$ cat src/rtl/sweep_pkg.sv
// Shared types and default sizing for the sweep sequencer.
package sweep_pkg;

    localparam int DEF_ADDR_W   = 7;
    localparam int DEF_MAX_LAST = 127;

    typedef enum logic [1:0] {
        IDLE = 2'd0,
        RUN  = 2'd1,
        DONE = 2'd2
    } state_e;

endpackage

$ cat src/rtl/sweep_sequencer.sv
// Index sweep generator: emits 0..last over a valid/ready handshake, then pulses done.
// Optional SWEEP_SEQUENCER_ABORT_EN adds an abort input that cancels a running sweep.
module sweep_sequencer
    import sweep_pkg::*;
#(
    parameter int ADDR_W   = DEF_ADDR_W,
    parameter int MAX_LAST = DEF_MAX_LAST
) (
    input  logic              clock,
    input  logic              resetN,
    input  logic              start,
    input  logic [ADDR_W-1:0] last_idx,
`ifdef SWEEP_SEQUENCER_ABORT_EN
    input  logic              abort,
`endif
    output logic              out_valid,
    input  logic              out_ready,
    output logic [ADDR_W-1:0] out_idx,
    output logic              out_last,
    output logic              busy,
    output logic              done
);

    localparam logic [ADDR_W-1:0] MAX_LAST_C = ADDR_W'(MAX_LAST);

    state_e            state_q, state_d;
    logic [ADDR_W-1:0] idx_q, idx_d;
    logic [ADDR_W-1:0] last_q, last_d;
    logic              abort_w;
    logic              at_last;
    logic [ADDR_W-1:0] last_clamped;

`ifdef SWEEP_SEQUENCER_ABORT_EN
    assign abort_w = abort;
`else
    assign abort_w = 1'b0;
`endif

    assign last_clamped = (last_idx > MAX_LAST_C) ? MAX_LAST_C : last_idx;
    assign at_last      = (idx_q == last_q);

    // Outputs come from registered state only, so out_valid never sees out_ready.
    assign out_valid = (state_q == RUN);
    assign busy      = (state_q == RUN);
    assign out_last  = (state_q == RUN) && at_last;
    assign done      = (state_q == DONE);
    assign out_idx   = idx_q;

    always_comb begin
        state_d = state_q;
        idx_d   = idx_q;
        last_d  = last_q;
        unique case (state_q)
            IDLE: begin
                if (start) begin
                    state_d = RUN;
                    idx_d   = '0;
                    last_d  = last_clamped;
                end
            end
            RUN: begin
                // Abort wins over a transfer in the same cycle; the index stays put.
                if (abort_w) begin
                    state_d = IDLE;
                end else if (out_ready) begin
                    if (at_last) state_d = DONE;
                    else         idx_d   = idx_q + ADDR_W'(1);
                end
            end
            DONE:    state_d = IDLE;
            default: state_d = IDLE;
        endcase
    end

    always_ff @(posedge clock or negedge resetN) begin
        if (!resetN) begin
            state_q <= IDLE;
            idx_q   <= '0;
            last_q  <= '0;
        end else begin
            state_q <= state_d;
            idx_q   <= idx_d;
            last_q  <= last_d;
        end
    end

endmodule

$ cat config.mk
export PLATFORM = ihp-sg13g2
export DESIGN_NAME = sweep_sequencer
export DESIGN_NICKNAME = d
export VERILOG_FILES = /design/src/rtl/sweep_pkg.sv /design/src/rtl/sweep_sequencer.sv
export SDC_FILE = /design/constraint.sdc
export NUM_CORES = 1
export LEC_CHECK = 0
export ABC_AREA = 1
export BUFFER_PORTS_ARGS = -buffer_cell sg13g2_buf_4
export CAP_MARGIN = 20
export CORE_AREA = 20 20 83 86
export DETAILED_ROUTE_END_ITERATION = 10
export DIE_AREA = 0 0 103 106
export HOLD_SLACK_MARGIN = 0.02
export PLACE_DENSITY = 0.73
export SLEW_MARGIN = 20
export SYNTH_ARGS = -nofsm -noshare
export SYNTH_HDL_FRONTEND = slang
export SYNTH_SLANG_ARGS = --single-unit
$ cat constraint.sdc
create_clock -name clock -period 1.54 [get_ports clock]
set_clock_uncertainty 0.1 [all_clocks]
set_input_delay 0.077 -clock clock [delete_from_list [all_inputs] [get_ports clock]]
set_output_delay 0.077 -clock clock [all_outputs]
set_load 0.05 [all_outputs]
-- Yosys cells after proc, flatten, opt, wreduce, memory -nomap -nowiden
Index checks and enable logic that the tools add are counted.
- register bits after elaboration: 16
- bits in latches: 0
- RAM bits: 0
- bits in read-only memories: 0
- bits of input ports: 11
- output and inout port bits: 11
- logic and storage cells: 25
- memories: 0
- $add $sub $neg: 1
- $mul: 0
- divide/modulo/power cells: 0
- order comparisons: 0
- equal/unequal tests: 7
- shifts and indexed selects: 0
- multiplexer cells: 8
- bitwise gates (word level): 0
- reductions and logical operators: 6
- operators with widths (operator ; number):
    two-way mux 7 bit ; 3
    one-hot mux 7 bit (2 select lines) ; 1
    adder 7 x 1 -> 7 bit, second input constant ; 1
    equality test 7 bit ; 1
    two-way mux 2 bit ; 3
    != test 2 bit, second input constant ; 3
    one-hot mux 2 bit (2 select lines) ; 1
    AND reduction 4 bit ; 1
    AND reduction 3 bit ; 1
    equality test 2 x 1 -> 1 bit, second input constant ; 1
    equality test 2 bit, second input constant ; 1
    logical NOT 2 bit ; 1
    != test 2 x 1 -> 1 bit, second input constant ; 1
    AND reduction 2 bit ; 1
    nonzero test 2 bit ; 1
    logical AND 1 bit ; 1

-- Depth between registers and ports, before layout
Gate-level depths: netlist of run 1.
- depth after elaboration: 4
- mapped depth: 8
- depth with buffers taken out: 8

-- Worst setup path after synthesis of run 1
Ideal clock, no wire load.
- path kind: register to register
- from: reg idx_q[0] (netlist: out_idx[0])
- to: reg idx_q[5] (netlist: out_idx[5])
- setup time: 0.118 ns
- arrival time: 0.973 ns
- required time: 1.322 ns
- slack: 0.349 ns
- cell stages (with the launch flop): 9
- buffers on the path: 1
- period minus slack after synthesis: 1.191 ns
- cells stage by stage: dfrbpq_1 -> xnor2_1 -> nand2_1 -> nor2_1 -> nand3_1 -> buf_4 -> nand2_2 -> nand2_1 -> nand2_1
- word-level cells in the longest chain between the ends: 4
- elaborated cells on any way between the ends: 7
- classes of those cells: add/sub: 1; eq/ne: 2; mux: 3; reduce/logical: 1
- ends and longest elaborated chain (element ; line ; source):
    start: declaration ; sweep_sequencer.sv:27 ; logic [ADDR_W-1:0] idx_q, idx_d;
    start signal: assignment ; sweep_sequencer.sv:82 ; idx_q <= idx_d;
    adder 7 x 1 -> 7 bit ; sweep_sequencer.sv:67 ; else idx_d = idx_q + ADDR_W'(1);
    two-way mux 7 bit ; sweep_sequencer.sv:66 ; if (at_last) state_d = DONE;
    two-way mux 7 bit ; sweep_sequencer.sv:65 ; end else if (out_ready) begin
    one-hot mux 7 bit (2 select lines) ; sweep_sequencer.sv:53 ; unique case (state_q)
Several ways; a longest one is shown, not always the timed one. The select of a mux whose other input is x is not followed.
A chain may end at the register's enable or synchronous reset.

-- Worst setup path in the final report of run 1
- from: reg idx_q[1] (netlist: out_idx[1])
- to: out out_last
- word-level cells in the longest chain between the ends: 2
- ends and longest elaborated chain (element ; line ; source):
    equality test 7 bit ; sweep_sequencer.sv:40 ; assign at_last = (idx_q == last_q);
    logical AND 1 bit ; sweep_sequencer.sv:45 ; assign out_last = (state_q == RUN) && at_last;
    end: declaration ; sweep_sequencer.sv:19 ; output logic out_last,
No other way between the ends.

==> flow_summary.toml, run 1 <==
[die]
die_area_um2 = 10920
initial_core_util = 0.4178
io_pins = 22
core_um2 = 3774
die_y_um = 106
fp.dieW_um = 103
rows = 16
tap_cells = 0

[layout]
area_growth_pct = 30.49
drive_gt1_frac = 0.2388
fin_nets = 147
final_area_um2 = 2058
num_antenna_cells = 0
final_cells = 134

[yosys]
syn_inst = 99
netlist_area_um2 = 1577
avgSynthCellArea_um2 = 15.93
ys_warn_count = 1
synth_cell_type_count = 18
synthesis.nets = 110
ys_ff_latch = 16
yosysSeqAreaShare = 0.4971

[global_routing]
grt_max_degree = 9
grt_pass1_vias = 702
grt_usage = 0.03998
grt_first_pass_wirelength_mm = 4.550
grt_overflow = 0
antenna_found_initial = 0

[min_path]
worstHoldPathCells = 3
whs_endpoint = "state_q[0]"
min-delay-start = "out_ready"
holdCritPathClass = "input port to register"

[pwr]
p_sw_w = 0.0005484
power.density_nw_per_um2 = 819.5
leakage_nw = 120.2
power_frac_seq = 0.517
power.share.clock = 0.090
combinationalPowerShare = 0.392
switching_share = 0.3252
p_int_w = 0.001138
max-vdd-ir-drop_v = 0.005201

[clock_network]
clk-insertion-delay-late_ps = 180
hold_buffers = 8
cts_tree = "done"
htree_levels = 2
root_buffer = "buf_2"
cts_setup_buffers = 0
clock_sinks = 16
clk_pin_slew_ps = 50
cts_buffers = 5
cts-resized-gates = 0
clk_path_buf_depth = 2

[timing]
hold_violations = 0
setup_tns_ps = 0
max_freq_mhz = 728.0
worst_pin_slew_ps = 274.8
setup_viol = 0
post-route-period-util = 0.8920
drv_slew = 0
drv_fanout = 0
relSlewSlack = 0.8904
rsz0062_at_grt = "no"
final.min_clock_period_ps = 1374

[flow_run]
max_cap_viol_count = 0

[setup_path]
cp_slowest_stage_delay_ps = 260
worstPathRequired_ps = 1360
crit_slowest_cell = "dfrbpq_1"
endpoint_kind = "primary output"
worstSetupStartpointType = "register"
crit_fanout = 6
r2r-start = "out_idx[1]"
critPathKind = "register to primary output"
path_buf_inv = 2
worst-r2r-setup-slack_ps = 280
cpLargestDelayFamily = "simple AND/OR/NAND/NOR gates"
cp_cell_sequence = "xnor2_1, nand2_1, nor2_1, nand3_1, inv_1, buf_4"
r2r_cells = 7
r2r-end = "out_idx[2]"
crit_arrival_ps = 1200

[placement]
portBuffers = 21
dp.cells = 121
place_area_um2 = 1882
finalWeightedCongestion = 0.5107
dp_hpwl_mm = 2.286

[routing]
drtPass1Iterations = 4
avgRoutedWirePerCell_um = 20.81
drc_errors = 0
ant_nets = 0
routed-via-count = 705
vias_per_cell = 5.261
drtIter0Drc = 62
totalWireLength_mm = 2.788

[status]
outcome = "complete, no violations"
-- power by group through the flow --
stage / Clock, W / Sequential, W / Combinational (W)
final: 0.000152 / 0.000872 / 0.000662
after global routing: 0.000172 / 0.000890 / 0.000725
after CTS: 0.000158 / 0.000876 / 0.000667
after detailed placement: 0 / 0.000884 / 0.000652
after global placement: 0 / 0.000878 / 0.000641
after floorplan: 0 / 0.000939 / 0.000400
-- sequential cells by signal, indices dropped and copies added (netlist names) --
name	flops
last_q	7
out_idx	7
state_q	2
-- area by class of cell --
type                       count  area, um2
inverter                       6      34.47
multi-input combinational     75      736.6
timing repair buffer          32      457.2
clock buffer                   5      45.36
fill                         214       1716
sequential                    16      783.8
-- cells in the final DEF (no fill, tap or decap) --
cell type and instances:
nand2_1 26, nand3_1 10, nand2_2 1, mux2_1 7, nand2b_2 1, nor3_1 4
xor2_1 1, xnor2_1 7, inv_1 5, nor2b_2 1, nor2_1 10, nor2b_1 4
buf_4 21, buf_2 5, nor2_2 2, o21ai_1 1, buf_1 3, dlygate4sd3_1 8
dfrbpq_1 16, inv_2 1
-- logic make-up after synthesis --
family | share of synthesized area
XOR/XNOR | 0.07365
AO/OA/AOI/OAI | 0.005754
multiplexers | 0.08055
buffers and inverters | 0.03567
flip-flops | 0.4971
AND/OR/NAND/NOR | 0.3072
-- per-stage QoR --
step | utilization | total power, W | worst slack [ps] | hold WS, ps
3_5_place_dp | 0.4986 | 0.001535 | 318.4 | 154.7
6_report | 0.5452 | 0.001686 | 166.4 | 46.32
5_1_grt | 0.5452 | 0.001786 | 38.99 | 33.73
4_1_cts | 0.5452 | 0.001701 | 164.3 | 38.79
2_1_floorplan | - | 0.001339 | 348.6 | 74.01
3_3_place_gp | 0.4986 | 0.001519 | 338.7 | 153.8
-- worst min-delay path, delay by kind of cell --
family,cells,cell delay (ps)
and+or+nand+nor,2,150
buffers and inverters,1,60
-- how the worst max path moves through the flow --
stage,slack [ps],depth (start not counted),start,end
2_1_floorplan,350,8,out_idx[0],out_idx[5]
3_3_place_gp,340,7,out_idx[0],out_idx[2]
3_5_place_dp,320,7,out_idx[1],out_idx[1]
4_1_cts,160,6,out_idx[1],out_last
5_1_grt,40,6,out_idx[1],out_last
6_report,170,6,out_idx[1],out_last
-- synthesized netlist by cell type, drive strengths merged --
| library cell | instances | share of area |
|---|---|---|
| dfrbpq | 16 | 0.50 |
| nor2 | 12 | 0.060 |
| xor2 | 1 | 0.0092 |
| inv | 6 | 0.022 |
| nor2b | 5 | 0.031 |
| nand2 | 27 | 0.13 |
| xnor2 | 7 | 0.064 |
| buf | 2 | 0.014 |
| nand3 | 10 | 0.058 |
| nor3 | 4 | 0.023 |
| mux2 | 7 | 0.081 |
| nand2b | 1 | 0.0092 |
| o21ai | 1 | 0.0058 |
-- per-layer routing --
metal,vias to the layer above,wire length [um],track usage
Metal4,0,43,0
Metal2,297,1536,0.1067
Metal1,399,-,-
Metal5,-,0,0
Metal3,9,1208,0.06024
Power figures use the tool's default switching activity.
==> run 2: changes to the inputs <==
--- a/config.mk
+++ b/config.mk
@@ -8,11 +8,13 @@
 export ABC_AREA = 1
 export BUFFER_PORTS_ARGS = -buffer_cell sg13g2_buf_4
 export CAP_MARGIN = 20
+export CELL_PAD_IN_SITES_DETAIL_PLACEMENT = 1
+export CELL_PAD_IN_SITES_GLOBAL_PLACEMENT = 1
 export CORE_AREA = 20 20 83 86
 export DETAILED_ROUTE_END_ITERATION = 10
 export DIE_AREA = 0 0 103 106
 export HOLD_SLACK_MARGIN = 0.02
-export PLACE_DENSITY = 0.73
+export PLACE_DENSITY = 0.88
 export SLEW_MARGIN = 20
 export SYNTH_ARGS = -nofsm -noshare
 export SYNTH_HDL_FRONTEND = slang
==> run 2 against run 1 <==
Register-to-register slack worse by 50 ps. Design area fell by 0.79%. Final cell count shrank 0.75%. Clock power barely moved. Largest cell class unchanged.
==> flow_summary.toml, run 2 (same netlist as run 1, synthesis figures left out) <==
[pwr]
leakage_nw = 107.5
max-vdd-ir-drop_v = 0.004789
power.density_nw_per_um2 = 841.3
p_total_w = 0.001717

[clock_network]
htree_levels = 2
clk_pin_slew_ps = 50
cts-resized-gates = 0
cts_setup_buffers = 0
clk_path_buf_depth = 2
clk-insertion-delay-late_ps = 190
root_buffer = "buf_2"
clock_sinks = 16
cts_tree = "done"
cts_buffers = 5

[layout]
final_util = 0.5409
seq_area_um2 = 783.8
final_common_cell = "nand2_1"
num_antenna_cells = 0
final_cell_mix = "nand2_1 (26), buf_4 (21), dfrbpq_1 (16), nor2_1 (10), nand3_1 (10)"
fin_nets = 146
fillers = 262
multi_input_area_um2 = 736.6
area_growth_pct = 29.46
drive_gt1_frac = 0.2406

[global_routing]
grt_usage = 0.05038
antenna_found_initial = 0
grt_pass1_vias = 798
grt_overflow = 0
grt_max_degree = 9
grt_first_pass_wirelength_mm = 5.616

[routing]
drtPass1Iterations = 4
totalWireLength_mm = 3.574
routed-via-count = 743
drtIter0Drc = 28
drc_errors = 0
vias_per_cell = 5.586
avgRoutedWirePerCell_um = 26.87
ant_nets = 0

[die]
tap_cells = 0
core_um2 = 3774
initial_core_util = 0.4178
fp.dieW_um = 103
io_pins = 22
die_y_um = 106
die_area_um2 = 10920
rows = 16

[min_path]
min-delay-start = "out_ready"
worstHoldPathCells = 3
whs_endpoint = "state_q[0]"
holdCritPathClass = "input port to register"

[timing]
worst_pin_slew_ps = 310.0
drv_slew = 0
setup_viol = 0
drv_fanout = 0
relSlewSlack = 0.8764
final.min_clock_period_ps = 1375
hold_violations = 0
max_freq_mhz = 727.3
rsz0062_at_grt = "no"
setup_tns_ps = 0
post-route-period-util = 0.8929

[setup_path]
endpoint_kind = "primary output"
critPathKind = "register to primary output"
worstPathRequired_ps = 1360
cp_cell_sequence = "xnor2_1, nand2_1, nor2_1, nand3_1, inv_1, buf_4"
cp_slowest_stage_delay_ps = 280
r2r-end = "out_idx[4]"
r2r_cells = 7
worst-r2r-setup-slack_ps = 230
worstSetupStartpointType = "register"
crit_arrival_ps = 1200
r2r-start = "out_idx[0]"
crit_slowest_cell = "dfrbpq_1"
crit_fanout = 7

[status]
outcome = "complete, no violations"

[flow_run]
max_cap_viol_count = 0

[placement]
dp_hpwl_mm = 2.681
portBuffers = 21
finalWeightedCongestion = 0.5336
==> run 2: repair_timing <==
item | CTS | global route
hold buffers | 7 | 0
hold endpoints to repair | 7 | 0
setup endpoints to repair | 0 | 0
==> run 2: final cells by class <==
cell class / count / share of cell area
inverters: 6 / 0.01689
clock buffers: 5 / 0.02222
multi-input cells: 75 / 0.3609
repair buffers: 31 / 0.2160
flip-flops and latches: 16 / 0.3840
==> run 2: metrics by stage <==
| step | instances | hold WS, ps | area [um2] | setup WS [ps] |
|---|---|---|---|---|
| 5_1_grt | 133 | 36.40 | 2041 | 64.12 |
| 3_3_place_gp | 121 | 172.8 | 1882 | 354.9 |
| 3_5_place_dp | 121 | 172.8 | 1882 | 276.3 |
| 2_1_floorplan | 99 | 74.01 | 1577 | 348.6 |
| 4_1_cts | 133 | 40.12 | 2041 | 173.3 |
| 6_report | 133 | 46.00 | 2041 | 165.0 |
==> run 2: where the power goes <==
part	total (W)	switching, W	internal [W]
Sequential	0.000883	0.000109	0.000775
Clock	0.000153	0.0000892	0.0000641
Combinational	0.000681	0.000383	0.000298
==> run 2: worst max-delay path: cells and delay by family (launching register included) <==
family                    cells  cell delay, ps
buffers and inverters         2             200
xor gates and xnor gates      1             130
and+or+nand+nor               3             390
DFF                           1             280
==> run 2: routing by layer <==
layer | up-vias | track usage | wire (um)
Metal1 | 398 | - | -
Metal5 | - | 0 | 0
Metal4 | 0 | 0 | 91
Metal2 | 334 | 0.1430 | 1983
Metal3 | 11 | 0.06978 | 1498
==> run 2: worst max path at each step <==
stage          startpoint         end  slack, ps  cells after the start
2_1_floorplan  out_idx[0]  out_idx[5]        350                      8
3_3_place_gp   out_idx[0]  out_idx[0]        350                      7
3_5_place_dp   out_idx[0]  out_idx[4]        280                      7
4_1_cts        out_idx[0]    out_last        170                      6
5_1_grt        out_idx[0]    out_last         60                      6
6_report       out_idx[0]    out_last        160                      6
==> run 3: changes to the inputs <==
--- a/config.mk
+++ b/config.mk
@@ -10,11 +10,11 @@
 export CAP_MARGIN = 20
 export CELL_PAD_IN_SITES_DETAIL_PLACEMENT = 1
 export CELL_PAD_IN_SITES_GLOBAL_PLACEMENT = 1
-export CORE_AREA = 20 20 83 86
+export CORE_MARGIN = 20
+export CORE_UTILIZATION = 41
 export DETAILED_ROUTE_END_ITERATION = 10
-export DIE_AREA = 0 0 103 106
 export HOLD_SLACK_MARGIN = 0.02
-export PLACE_DENSITY = 0.88
+export PLACE_DENSITY = 0.89
 export SLEW_MARGIN = 20
 export SYNTH_ARGS = -nofsm -noshare
 export SYNTH_HDL_FRONTEND = slang
==> constraint.sdc (replaced) <==
create_clock -name clock -period 1.3 [get_ports clock]
set_clock_uncertainty 0.1 [all_clocks]
set_input_delay 0.065 -clock clock [delete_from_list [all_inputs] [get_ports clock]]
set_output_delay 0.065 -clock clock [all_outputs]
set_load 0.05 [all_outputs]
==> run 3 against run 2 <==
Via count increased by 1.6%. Register-to-register slack got worse by 120 ps. Setup slack got worse by 55 ps. Combinational power increased by 21%. Core utilization increased by 6.4 points. Final cell count increased by 3.8%. Largest power group unchanged. Highest routed layer unchanged.
==> flow_summary.toml, run 3 (same netlist as run 1, synthesis figures left out) <==
[die]
rows = 15
tap_cells = 0
die_y_um = 102.0
die_area_um2 = 10410
fp.dieW_um = 102.0
initial_core_util = 0.4526
core_um2 = 3484
io_pins = 22

[routing]
vias_per_cell = 5.471
wl_metal3_mm = 1.298
ant_nets = 0
totalWireLength_mm = 3.433
wl_metal4_um = 74
drt-metal2-wl_mm = 2.060
drtPass1Iterations = 4
routed-via-count = 755
drc_errors = 0
avgRoutedWirePerCell_um = 24.88
drtIter0Drc = 46

[status]
outcome = "complete, no violations"

[clock_network]
clk-insertion-delay-late_ps = 190
cts_tree = "done"
root_buffer = "buf_2"
clk_path_buf_depth = 2
clock_sinks = 16
htree_levels = 2
cts_buffers = 5
clk_pin_slew_ps = 50

[placement]
place_area_um2 = 1896
finalWeightedCongestion = 0.4930
place_worst_setup_slack_ps = 85.43
dp_hpwl_mm = 2.574
portBuffers = 21

[setup_path]
worstPathRequired_ps = 1270
critPathKind = "register to register"
crit_fanout = 7
endpoint_kind = "register"
worst-r2r-setup-slack_ps = 110
worstSetupStartpointType = "register"
crit_arrival_ps = 1160

[pwr]
p_total_w = 0.002042
power.density_nw_per_um2 = 969.6
max-vdd-ir-drop_v = 0.006987
leakage_nw = 87.64

[global_routing]
grt_overflow = 0
grt_first_pass_wirelength_mm = 5.464
grt_pass1_vias = 804
grt_max_degree = 9
grt_usage = 0.04976
antenna_found_initial = 0

[timing]
drv_slew = 0
worst_pin_slew_ps = 297.9
setup_tns_ps = 0
drv_fanout = 0
hold_violations = 0
final.min_clock_period_ps = 1190
fin_ws_ps = 109.6
rsz0062_at_grt = "no"
post-route-period-util = 0.9157
setup_viol = 0
max_freq_mhz = 840.0
relSlewSlack = 0.8812

[layout]
drive_gt1_frac = 0.2754
area_growth_pct = 33.60
final_area_um2 = 2107
fin_nets = 151
final_cell_mix = "nand2_1 (26), buf_4 (21), dfrbpq_1 (12), nor2_1 (10), nand3_1 (10)"
final_common_cell = "nand2_1"
num_antenna_cells = 0

[flow_run]
max_cap_viol_count = 0

[min_path]
holdCritPathClass = "input port to register"
[run 3: final timing paths]
path                              end  cells after the start       start
max                        out_idx[6]                      7  state_q[1]
min                        state_q[1]                      3       start
max reg2reg                out_idx[6]                      7  state_q[1]
min reg2reg                 last_q[5]                      1   last_q[5]
max in group asynchronous  out_idx[6]                      3      resetN
min in group asynchronous   last_q[6]                      2      resetN
[run 3: worst max-delay path, stage by stage (launching register included)]
cell	delay [ps]
dfrbpq_1	240
nor2_2	110
nand2b_2	50
o21ai_1	100
nor2_2	180
nand2_2	160
nand2_1	60
nand2_1	60
[run 3: area by class of cell]
cell class / instances / area, um2
Clock buffer: 5 / 45.36
Inverter: 6 / 34.47
Timing Repair Buffer: 36 / 499.0
Sequential cell: 16 / 791.1
Fill cell: 230 / 1377
Multi-Input combinational cell: 75 / 736.6
[run 3: where the power goes]
part / internal (W) / switching [W]
clock: 0.0000759 / 0.000107
sequential: 0.000927 / 0.000111
combinational: 0.000366 / 0.000456
[run 3: routing by layer]
metal | vias to the layer above | global-route usage | share of wire
Metal1 | 407 | - | -
Metal2 | 334 | 0.1423 | 0.60
Metal3 | 14 | 0.06516 | 0.38
Metal4 | 0 | 0.002317 | 0.022
Metal5 | - | 0 | 0
[run 3: stage by stage]
stage               instances    util  hold slack [ps]
floorplan                  99       -            62.01
global placement          123  0.5443            140.2
detailed placement        123  0.5443            141.1
CTS                       138  0.6021            74.72
global route              138  0.6047            87.47
finish                    138  0.6047            94.12
[run 3: what timing repair did]
| action | CTS | global route |
|---|---|---|
| pin swaps | 1 | 2 |
| gates resized for setup | 0 | 5 |
| setup buffers | 1 | 0 |
| setup endpoints to repair | 1 | 8 |
| hold endpoints to repair | 9 | 0 |
| hold buffers | 9 | 0 |
